### src/rtl/lsu_mem_master.sv
// lsu_mem_master: load/store unit acting as the requester on a word-wide
// request/acknowledge memory port. Handles lw, lb, sw and sb. lb gets
// sign-extended lane extraction. sb gets a read-modify-write, so the memory
// only ever sees full-word accesses.
// Optional feature macro: LSU_DISPLAY_EN (prints every completed write).
module lsu_mem_master #(
  parameter int MEM_AW = 10
) (
  input  logic              clk,
  input  logic              reset,
  input  logic              req_valid,
  output logic              req_ready,
  input  logic [1:0]        req_op,
  input  logic [31:0]       req_addr,
  input  logic [31:0]       req_wdata,
  input  logic [31:0]       req_pc,
  output logic              resp_valid,
  output logic [31:0]       resp_rdata,
  output logic              resp_err,
  output logic              mem_req,
  output logic              mem_we,
  output logic [MEM_AW-1:0] mem_addr,
  output logic [31:0]       mem_wdata,
  input  logic              mem_ack,
  input  logic [31:0]       mem_rdata
);

  typedef enum logic [1:0] {
    IDLE = 2'd0,
    RD   = 2'd1,
    WR   = 2'd2,
    RESP = 2'd3
  } state_t;

  localparam logic [1:0] OP_LW = 2'b00;
  localparam logic [1:0] OP_LB = 2'b01;
  localparam logic [1:0] OP_SB = 2'b10;
  localparam logic [1:0] OP_SW = 2'b11;

  state_t      state;
  logic [1:0]  op_q;
  logic [31:0] addr_q;
  logic [7:0]  wbyte_q;
  logic [31:0] pc_q;

  logic [7:0]  lane_byte;
  logic [31:0] merged_word;
  logic        misaligned;

  // A word access to a non-word-aligned address is rejected without touching memory.
  assign misaligned = ((req_op == OP_LW) || (req_op == OP_SW)) && (req_addr[1:0] != 2'b00);

  // Select the addressed byte lane of the read word and build the sb merge word.
  always_comb begin
    lane_byte   = mem_rdata[7:0];
    merged_word = mem_rdata;
    case (addr_q[1:0])
      2'd0: begin
        lane_byte         = mem_rdata[7:0];
        merged_word[7:0]  = wbyte_q;
      end
      2'd1: begin
        lane_byte         = mem_rdata[15:8];
        merged_word[15:8] = wbyte_q;
      end
      2'd2: begin
        lane_byte          = mem_rdata[23:16];
        merged_word[23:16] = wbyte_q;
      end
      default: begin
        lane_byte          = mem_rdata[31:24];
        merged_word[31:24] = wbyte_q;
      end
    endcase
  end

  // Main control FSM; every output is a register updated alongside the state.
  always_ff @(posedge clk or negedge reset) begin
    if (!reset) begin
      state      <= IDLE;
      req_ready  <= 1'b1;
      resp_valid <= 1'b0;
      resp_rdata <= 32'h0;
      resp_err   <= 1'b0;
      mem_req    <= 1'b0;
      mem_we     <= 1'b0;
      mem_addr   <= '0;
      mem_wdata  <= 32'h0;
      op_q       <= OP_LW;
      addr_q     <= 32'h0;
      wbyte_q    <= 8'h0;
      pc_q       <= 32'h0;
    end else begin
      case (state)
        IDLE: begin
          if (req_valid && req_ready) begin
            op_q      <= req_op;
            addr_q    <= req_addr;
            wbyte_q   <= req_wdata[7:0];
            pc_q      <= req_pc;
            req_ready <= 1'b0;
            if (misaligned) begin
              state      <= RESP;
              resp_valid <= 1'b1;
              resp_err   <= 1'b1;
              resp_rdata <= 32'h0;
            end else if (req_op == OP_SW) begin
              state     <= WR;
              mem_req   <= 1'b1;
              mem_we    <= 1'b1;
              mem_addr  <= req_addr[MEM_AW+1:2];
              mem_wdata <= req_wdata;
            end else begin
              state    <= RD;
              mem_req  <= 1'b1;
              mem_we   <= 1'b0;
              mem_addr <= req_addr[MEM_AW+1:2];
            end
          end
        end
        RD: begin
          if (mem_ack) begin
            case (op_q)
              OP_LW: begin
                state      <= RESP;
                mem_req    <= 1'b0;
                resp_valid <= 1'b1;
                resp_rdata <= mem_rdata;
              end
              OP_LB: begin
                state      <= RESP;
                mem_req    <= 1'b0;
                resp_valid <= 1'b1;
                resp_rdata <= {{24{lane_byte[7]}}, lane_byte};
              end
              OP_SB: begin
                state     <= WR;
                mem_we    <= 1'b1;
                mem_wdata <= merged_word;
              end
              default: begin
                state      <= RESP;
                mem_req    <= 1'b0;
                resp_valid <= 1'b1;
                resp_rdata <= 32'h0;
              end
            endcase
          end
        end
        WR: begin
          if (mem_ack) begin
            state      <= RESP;
            mem_req    <= 1'b0;
            mem_we     <= 1'b0;
            resp_valid <= 1'b1;
            resp_rdata <= 32'h0;
          end
        end
        default: begin
          state      <= IDLE;
          req_ready  <= 1'b1;
          resp_valid <= 1'b0;
          resp_rdata <= 32'h0;
          resp_err   <= 1'b0;
        end
      endcase
    end
  end

`ifdef LSU_DISPLAY_EN
  // Trace each completed write with its pc and word-aligned byte address.
  always @(posedge clk) begin
    if (reset && (state == WR) && mem_ack)
      $display("@%08h: *%08h <= %08h", pc_q, {addr_q[31:2], 2'b00}, mem_wdata);
  end
`else
  logic unused_bits;
  assign unused_bits = ^{pc_q, addr_q[31:2]};
`endif

endmodule

### config.mk
export PLATFORM = asap7
export DESIGN_NAME = lsu_mem_master
export DESIGN_NICKNAME = d
export VERILOG_FILES = /design/src/rtl/lsu_mem_master.sv
export SDC_FILE = /design/constraint.sdc
export NUM_CORES = 1
export LEC_CHECK = 0
export ABC_AREA = 1
export ABC_CLOCK_PERIOD_IN_PS = 250
export BUFFER_PORTS_ARGS = -buffer_cell BUFx2_ASAP7_75t_R
export CORE_ASPECT_RATIO = 1.2
export CORE_UTILIZATION = 23
export CORNER = BC
export CTS_CLUSTER_DIAMETER = 30
export DETAILED_ROUTE_END_ITERATION = 16
export GPL_ROUTABILITY_DRIVEN = 0
export GPL_TIMING_DRIVEN = 0
export HOLD_SLACK_MARGIN = 2.0
export SYNTH_ARGS = -nofsm -noshare
export SYNTH_HDL_FRONTEND = slang
export SYNTH_SLANG_ARGS = --single-unit
### constraint.sdc
# times in ps, capacitances in fF
create_clock -name clk -period 250 [get_ports clk]
set_input_delay 37.5 -clock clk [delete_from_list [all_inputs] [get_ports clk]]
set_output_delay 37.5 -clock clk [all_outputs]
set_load 2 [all_outputs]
==> impl_metrics.py, run 1 <==
metrics = {
    "status": {
        "outcome": "finished clean",
    },
    "final_layout": {
        "finalNonFillerCells": 1126,
        "fin_nets": 1097,
        "layout-drive-gt1-share_pct": 30.3,
        "areaGrowthSynthToFinish_pct": 27.6,
        "diodes": 0,
    },
    "timing": {
        "tns_ps": 0,
        "fin_crit_ps": 238,
        "finalSetupViolations": 0,
        "rsz0062_at_grt": "false",
        "relSlewSlack_pct": 72.6,
        "skew_ps": 2.94,
        "worst_pin_slew_ps": 87.5,
        "hold_viol": 0,
        "finalCritPeriodShare_pct": 95.0,
        "slew_viol_final": 0,
        "fmax_mhz": 4210,
    },
    "clock_tree": {
        "tritoncts": "done",
        "clk_latency_ps": 45,
        "ctsResizeCount": 0,
        "hold_buffers": 10,
        "cts_setup_buffers": 0,
        "cts_max_level": 3,
        "clock_sinks": 93,
        "root_buffer": "BUFx8",
        "cts_made_buffers": 9,
        "clock_tree.buffer_depth": 2,
        "clk_pin_slew_ps": 16,
    },
    "drt": {
        "drtPass1Iterations": 4,
        "drcViolationCount": 0,
        "dr_total_vias": 7079,
        "finalWirelength_um": 2660,
        "post_drt_wl_per_cell_um": 2.36,
        "final_antenna_net_count": 0,
        "viasPerCell": 6.29,
        "drt_iter0_markers": 101,
    },
    "placement": {
        "place_hpwl_um": 2220,
        "numPortBuffers": 160,
        "dp.cells": 1098,
    },
    "logic_synthesis": {
        "syn_area_per_cell_um2": 0.131,
        "yosys_register_bits": 93,
        "ys_types": 24,
        "synth_ff_type": "DFFASRHQNx1",
        "yosysWarnings": 1,
        "synth_compound_area_share_pct": 34.5,
        "synthAdderAreaFrac_pct": 0,
        "syn_inst": 686,
        "async_flop_share_pct": 100,
        "yosys.area_share.simple_pct": 16.5,
        "synth_comb_area_leader": "compound AO/OA/AOI/OAI gates",
        "yosysSeqAreaShare_pct": 39.3,
        "synth_xor_area_share_pct": 0.179,
        "synth_area_um2": 89.6,
    },
    "pwr": {
        "pwr-share-seq_pct": 25.5,
        "switchingPower_uw": 1980,
        "switching_share_pct": 49.2,
        "p_int_uw": 2050,
        "clockPowerShare_pct": 10.6,
        "ir_worst_vdd_mv": 7.27,
        "comb_power_share_pct": 63.8,
        "p_leak_uw": 0.0543,
        "power_density_nw_per_um2": 35200,
    },
    "floorplanning": {
        "fp.dieW_um": 20.0,
        "dieArea_um2": 473,
        "num_rows": 79,
        "io_pins": 213,
        "chipHeight_um": 23.6,
        "core-area_um2": 384,
        "start_util_pct": 23.4,
    },
    "setup_path": {
        "reg2reg_to": "resp_rdata[13]",
        "worstSetupPathType": "register to register",
        "arrival_ps": 267,
        "startpoint_type": "register",
        "crit_fanout": 10,
        "crit_required_ps": 280,
        "reg2reg_from": "state[0]",
        "r2r_slack_ps": 12,
        "crit_path_end_kind": "register",
        "cp-startpoint": "state[0]",
        "crit_end": "resp_rdata[13]",
        "ff2ff_path_depth": 10,
    },
    "worst_hold_path": {
        "hp-class": "primary input to register",
    },
    "job": {
        "drv_cap": 0,
    },
    "global_routing": {
        "track_usage_pct": 6.88,
        "grt_pass1_wl_um": 3940,
        "grt_pass1_vias": 6665,
        "grt_max_degree": 39,
        "grt-ovfl-total": 0,
    },
}
-- critical path, stage by stage, from the launching register on --
cell	delay, ps
DFFASRHQNx1	59
NAND2x2	27
INVx3	12
NAND2x1	14
OAI21x1	12
BUFx6f	18
NOR2x2	17
INVx2	9
BUFx6f	19
BUFx12f	18
OAI21x1	10
-- cells in the final DEF, fill, tap and decap left out, types with 2 or more instances in the layout --
cell	instances
BUFx16f	2
OAI21x1	147
BUFx6f	2
NOR3x1	2
AO21x1	56
INVx2	4
NAND2x1	51
CKINVDCx5p33	2
INVx1	91
INVx5	3
BUFx8	9
TIEHIx1	93
INVx3	2
NAND2x2	3
AOI21x1	33
BUFx2	208
BUFx3	11
NOR2x1	67
DFFASRHQNx1	93
AND2x2	3
AND3x1	32
AOI22x1	6
NAND3x1	3
OA21x2	39
-- through the flow --
stage	util (%)	total power (µW)	setup slack, ps	instance area, µm²	hold slack (ps)
floorplan	-	3070	36.4	93.6	11.7
global placement	28.7	3610	19.7	110	38.2
detailed placement	28.8	3630	18.1	111	38.4
CTS	29.8	4060	15.9	114	2.13
global route	29.8	4200	5.74	114	4.55
finish	29.8	4030	12.5	114	7.05
-- worst min path at each step --
stage	start	end	slack, ps	cells past startpoint
after floorplan	reset	req_ready	12	0
after global placement	mem_req	mem_req	38	1
after detailed placement	mem_req	mem_req	38	1
after CTS	req_addr[6]	mem_addr[4]	2	2
after global routing	req_wdata[0]	wbyte_q[0]	5	2
final	req_wdata[0]	wbyte_q[0]	7	2
-- cell type report --
class / count / area [µm²]
repair buffers: 174 / 13.2
multi-input cells: 445 / 45.8
plain buffers: 50 / 4.14
tie cells: 93 / 4.07
fillers: 1875 / 269
clock inverters: 7 / 1.39
flip-flops and latches: 93 / 35.3
well taps: 158 / 4.61
inverters: 97 / 4.36
clock buffers: 9 / 1.57
-- per-layer routing --
| layer | wire [µm] | up-vias | GRT usage (%) | part of all wire [%] |
|---|---|---|---|---|
| M1 | - | 2701 | - | - |
| M2 | 990 | 3896 | 14.5 | 37 |
| M3 | 1170 | 381 | 12.5 | 44 |
| M4 | 278 | 101 | 3.18 | 10 |
| M5 | 217 | 0 | 3.97 | 8.2 |
| M6 | 0 | 0 | 0 | 0 |
| M7 | 0 | - | 0 | 0 |
-- flip-flops by register name, summed over array words and instances, names as in the netlist --
name and flops:
mem_wdata 32, resp_rdata 32, mem_addr 10, wbyte_q 8, addr_q 2, op_q 2
state 2, mem_req 1, mem_we 1, req_ready 1, resp_err 1, resp_valid 1
-- power by group through the flow --
stage / sequential (µW) / combinational [µW] / clock, µW
global placement: 1040 / 2570 / 0
global route: 1040 / 2710 / 453
detailed placement: 1040 / 2590 / 0
CTS: 1030 / 2600 / 437
finish: 1030 / 2570 / 428
floorplan: 1020 / 2060 / 0
-- cells in the mapped netlist (all sizes together), types with 2 or more instances --
master	instances	area, µm²
AOI22	6	0.875
AOI21	33	3.85
AO21	56	4.90
OA21	39	3.98
NAND3	3	0.481
NAND2	54	4.90
INV	97	4.36
DFFASRHQN	93	35.3
NOR2	68	6.01
NOR3	2	0.321
OAI21	147	17.1
BUF	50	4.14
AND3	32	2.80
AND2	3	0.262
-- cells by family after synthesis --
kind of cell	count (synthesis)
AO/OA/AOI/OAI	282
XOR/XNOR	1
buffers and inverters	147
flip-flops	93
other	1
AND/OR/NAND/NOR	162
Note: power is estimated with default switching activity, not from simulation.
==> inputs of run 2 (changes only) <==
--- a/config.mk
+++ b/config.mk
@@ -8,7 +8,6 @@
 export ABC_AREA = 1
 export ABC_CLOCK_PERIOD_IN_PS = 250
 export BUFFER_PORTS_ARGS = -buffer_cell BUFx2_ASAP7_75t_R
-export CORE_ASPECT_RATIO = 1.2
 export CORE_UTILIZATION = 23
 export CORNER = BC
 export CTS_CLUSTER_DIAMETER = 30
==> impl_metrics.py, run 2 (synthesis gave the netlist of run 1 again) <==
metrics = {
    "status": {
        "outcome": "finished clean",
    },
    "final_layout": {
        "multiInputGateArea_um2": 45.8,
        "finalNonFillerCells": 1125,
        "fin_nets": 1110,
        "final_common_cell": "BUFx2",
        "reg_top3": "mem_wdata (32), resp_rdata (32), mem_addr (10)",
        "diodes": 0,
        "layout-drive-gt1-share_pct": 31.2,
        "final_design_area_no_fill_um2": 114,
        "areaGrowthSynthToFinish_pct": 27.3,
        "final_cell_mix": "BUFx2, OAI21x1, DFFASRHQNx1, TIEHIx1, INVx1",
        "fillers": 1854,
        "seqCellArea_um2": 35.3,
    },
    "pwr": {
        "p_int_uw": 2070,
        "ir_worst_vdd_mv": 5.84,
        "comb_power_share_pct": 64.2,
        "pwr-share-seq_pct": 25.6,
        "power_density_nw_per_um2": 35100,
        "clockPowerShare_pct": 10.2,
        "p_leak_uw": 0.0546,
        "switching_share_pct": 48.4,
        "switchingPower_uw": 1940,
    },
    "floorplanning": {
        "fp.dieW_um": 21.7,
        "io_pins": 213,
        "chipHeight_um": 21.7,
        "core-area_um2": 383,
        "dieArea_um2": 472,
        "start_util_pct": 23.4,
        "num_rows": 72,
    },
    "clock_tree": {
        "clk_latency_ps": 52,
        "cts_made_buffers": 9,
        "root_buffer": "BUFx4",
        "ctsResizeCount": 0,
        "clock_sinks": 93,
        "clock_tree.buffer_depth": 2,
        "cts_max_level": 3,
        "tritoncts": "done",
        "cts_setup_buffers": 0,
        "clk_pin_slew_ps": 22,
    },
    "timing": {
        "skew_ps": 4.17,
        "relSlewSlack_pct": 61.0,
        "finalSetupViolations": 0,
        "rsz0062_at_grt": "false",
        "tns_ps": 0,
        "hold_viol": 0,
        "slew_viol_final": 0,
        "fin_crit_ps": 240,
        "worst_pin_slew_ps": 125,
        "fmax_mhz": 4160,
        "finalCritPeriodShare_pct": 96.1,
        "worst_slack_ps": 9.86,
        "whs_ps": 7.36,
    },
    "setup_path": {
        "crit_path_end_kind": "register",
        "worstSetupPathType": "register to register",
        "startpoint_type": "register",
        "crit_required_ps": 287,
        "crit_fanout": 10,
        "ff2ff_path_depth": 10,
        "arrival_ps": 278,
    },
    "drt": {
        "viasPerCell": 6.43,
        "dr_total_vias": 7231,
        "final_antenna_net_count": 0,
        "drcViolationCount": 0,
        "drt_iter0_markers": 129,
        "post_drt_wl_per_cell_um": 2.40,
        "finalWirelength_um": 2700,
        "drtPass1Iterations": 4,
    },
    "placement": {
        "dpl_cell_area_um2": 110,
        "place_hpwl_um": 2230,
        "pre_cts_slack_ps": 19.7,
        "numPortBuffers": 160,
        "dp.cells": 1084,
    },
    "global_routing": {
        "grt_max_degree": 34,
        "track_usage_pct": 6.95,
        "grt_pass1_vias": 6815,
        "grt-ovfl-total": 0,
        "grt_pass1_wl_um": 3990,
    },
    "worst_hold_path": {
        "hp-class": "primary input to async pin",
    },
    "job": {
        "drv_cap": 0,
    },
}
run 2: per-layer routing:
metal  wire, µm  global-route usage (%)
M5          146                    2.88
M3         1270                    13.2
M6            0                       0
M2         1010                    14.8
M7            0                       0
M4          285                    3.33
run 2: repair_timing:
item	in CTS	in global routing
endpoints found under the setup margin	0	0
hold buffers	24	1
endpoints found under the hold margin	27	1
run 2: layout make-up:
type | instances | share of cell area, %
buffer | 50 | 3.63
clock buffer | 15 | 1.79
clock inverter | 1 | 0.0767
inverter | 97 | 3.82
multi-input combinational | 445 | 40.1
sequential | 93 | 30.9
tap | 144 | 3.68
tie | 93 | 3.57
timing repair buffer | 187 | 12.4
run 2: power groups by stage:
stage / sequential [µW] / clock (µW) / combinational (µW)
after floorplan: 1020 / 0 / 2060
after global placement: 1040 / 0 / 2570
after detailed placement: 1040 / 0 / 2590
after CTS: 1030 / 417 / 2600
after global routing: 1040 / 431 / 2710
final: 1030 / 408 / 2570
run 2: path summary, 6_finish.rpt:
kind	start	endpoint	slack [ps]
max	state[0]	resp_rdata[7]	10
max reg2reg	state[0]	resp_rdata[7]	10
min in group clk	req_addr[10]	mem_addr[8]	9
max in group asynchronous	reset	mem_addr[3]	136
min	reset	mem_wdata[6]	7
min reg2reg	mem_we	mem_we	38
run 2: critical path: stages, from the launching register on:
cell,delay (ps)
DFFASRHQNx1,61
NAND2x2,28
INVx3,12
NAND2x1,13
OAI21x1,12
BUFx6f,19
NOR2x2,16
INVx2,9
BUFx6f,19
BUFx12f,18
OAI21x1,11
run 2: stage by stage:
stage,utilization [%],power (µW)
after detailed placement,28.7,3630
final,29.8,4010
after floorplan,-,3070
after global placement,28.6,3610
after global routing,29.8,4180
after CTS,29.8,4040
==> inputs of run 3 (changes only) <==
--- a/config.mk
+++ b/config.mk
@@ -8,13 +8,14 @@
 export ABC_AREA = 1
 export ABC_CLOCK_PERIOD_IN_PS = 250
 export BUFFER_PORTS_ARGS = -buffer_cell BUFx2_ASAP7_75t_R
-export CORE_UTILIZATION = 23
+export CORE_UTILIZATION = 53
 export CORNER = BC
 export CTS_CLUSTER_DIAMETER = 30
 export DETAILED_ROUTE_END_ITERATION = 16
 export GPL_ROUTABILITY_DRIVEN = 0
 export GPL_TIMING_DRIVEN = 0
 export HOLD_SLACK_MARGIN = 2.0
+export PLACE_DENSITY = 0.82
 export SYNTH_ARGS = -nofsm -noshare
 export SYNTH_HDL_FRONTEND = slang
 export SYNTH_SLANG_ARGS = --single-unit
==> impl_metrics.py, run 3 (synthesis gave the netlist of run 1 again) <==
metrics = {
    "floorplanning": {
        "core-area_um2": 164,
        "io_pins": 213,
        "fp.dieW_um": 15.0,
        "start_util_pct": 54.5,
        "chipHeight_um": 15.0,
        "dieArea_um2": 225,
        "num_rows": 47,
    },
    "clock_tree": {
        "cts_made_buffers": 9,
        "clk_pin_slew_ps": 21,
        "cts_max_level": 3,
        "ctsResizeCount": 0,
        "root_buffer": "BUFx4",
        "tritoncts": "done",
        "clock_sinks": 93,
        "cts_setup_buffers": 0,
        "clock_tree.buffer_depth": 2,
        "clk_latency_ps": 49,
    },
    "timing": {
        "fmax_mhz": 4210,
        "rsz0062_at_grt": "false",
        "fin_crit_ps": 237,
        "skew_ps": 4.24,
        "slew_viol_final": 0,
        "relSlewSlack_pct": 75.5,
        "worst_pin_slew_ps": 78.2,
        "hold_viol": 0,
        "finalSetupViolations": 0,
        "finalCritPeriodShare_pct": 95.0,
        "tns_ps": 0,
    },
    "pwr": {
        "ir_worst_vdd_mv": 9.99,
        "p_leak_uw": 0.0539,
        "power_density_nw_per_um2": 34800,
    },
    "final_layout": {
        "areaGrowthSynthToFinish_pct": 24.8,
        "fin_nets": 1107,
        "final_common_cell": "BUFx2",
        "fillers": 950,
        "finalNonFillerCells": 1071,
        "final_cell_mix": "BUFx2, OAI21x1, DFFASRHQNx1, TIEHIx1, INVx1",
        "diodes": 0,
        "reg_top3": "mem_wdata (32), resp_rdata (32), mem_addr (10)",
        "finish.utilization_pct": 68.0,
        "layout-drive-gt1-share_pct": 30.9,
        "final_design_area_no_fill_um2": 112,
    },
    "drt": {
        "drtPass1Iterations": 4,
        "dr_total_vias": 7094,
        "post_drt_wl_per_cell_um": 2.00,
        "finalWirelength_um": 2140,
        "final_antenna_net_count": 0,
        "drcViolationCount": 0,
        "drt_iter0_markers": 192,
        "viasPerCell": 6.62,
    },
    "status": {
        "outcome": "finished clean",
    },
    "setup_path": {
        "r2r_slack_ps": 13,
        "crit_required_ps": 286,
        "crit_path_end_kind": "register",
        "crit_fanout": 10,
        "startpoint_type": "register",
        "worstSetupPathType": "register to register",
        "arrival_ps": 274,
    },
    "placement": {
        "place_hpwl_um": 1710,
        "dp.cells": 1032,
        "dpl_cell_area_um2": 108,
        "numPortBuffers": 160,
    },
    "global_routing": {
        "grt_pass1_vias": 6544,
        "track_usage_pct": 11.7,
        "grt_pass1_wl_um": 3350,
        "grt_max_degree": 94,
        "grt-ovfl-total": 0,
    },
    "job": {
        "drv_cap": 0,
    },
    "worst_hold_path": {
        "hp-class": "primary input to register",
    },
}
[run 3: cell count changes in the layout (fill, tap and decap cells not counted), sizes merged]
cell / previous run / this run
BUF: 252 / 246
INV: 98 / 100
[run 3: layout make-up]
type	count	area, µm²	area share, %
clock buffers	12	1.30	1.16
flip-flops and latches	93	35.3	31.5
repair buffers	184	13.9	12.4
inverters	97	4.36	3.90
clock inverters	3	0.248	0.222
tie cells	93	4.07	3.64
well taps	94	2.74	2.45
multi-input cells	445	45.8	41.0
plain buffers	50	4.14	3.70
[run 3: layer usage]
metal / vias to the layer above / wire length (µm) / GRT usage (%)
M7: - / 0 / 0
M6: 0 / 0 / 0
M5: 0 / 128 / 5.03
M4: 105 / 282 / 3.51
M3: 540 / 1010 / 22.6
M2: 3729 / 721 / 26.7
M1: 2720 / - / -
[run 3: worst max-delay path, stage by stage (launching register included)]
cell	delay, ps
DFFASRHQNx1	61
NAND2x2	27
INVx3	12
NAND2x1	14
OAI21x1	12
BUFx6f	19
NOR2x2	17
INVx2	9
BUFx6f	18
BUFx12f	18
OAI21x1	10
[run 3: worst paths after layout]
check | from | end | depth (start not counted)
setup reg to reg | state[0] | resp_rdata[10] | 10
min in group asynchronous | reset | mem_wdata[25] | 2
max in group asynchronous | reset | resp_rdata[20] | 3
hold / removal | req_op[1] | op_q[1] | 2
hold reg to reg | mem_req | mem_req | 1
setup / recovery | state[0] | resp_rdata[10] | 10
[run 3: where the power goes]
group	internal, µW	total, µW	switching (µW)
sequential	876	1020	148
combinational	981	2550	1560
clock	131	322	192
total	1990	3890	1900
[run 3: repair_timing]
action | CTS | global route
endpoints found under the hold margin | 21 | 18
hold buffers | 21 | 1
setup endpoints to repair | 0 | 0
[run 3: stage by stage]
step                      setup slack (ps)  hold WS [ps]  power [µW]
after floorplan                       36.4          11.7        3070
after global placement                20.7          38.2        3550
after detailed placement              21.4          38.3        3570
after CTS                             15.4          2.54        3890
after global routing                  2.01          2.04        4040
final                                 12.5          4.07        3890
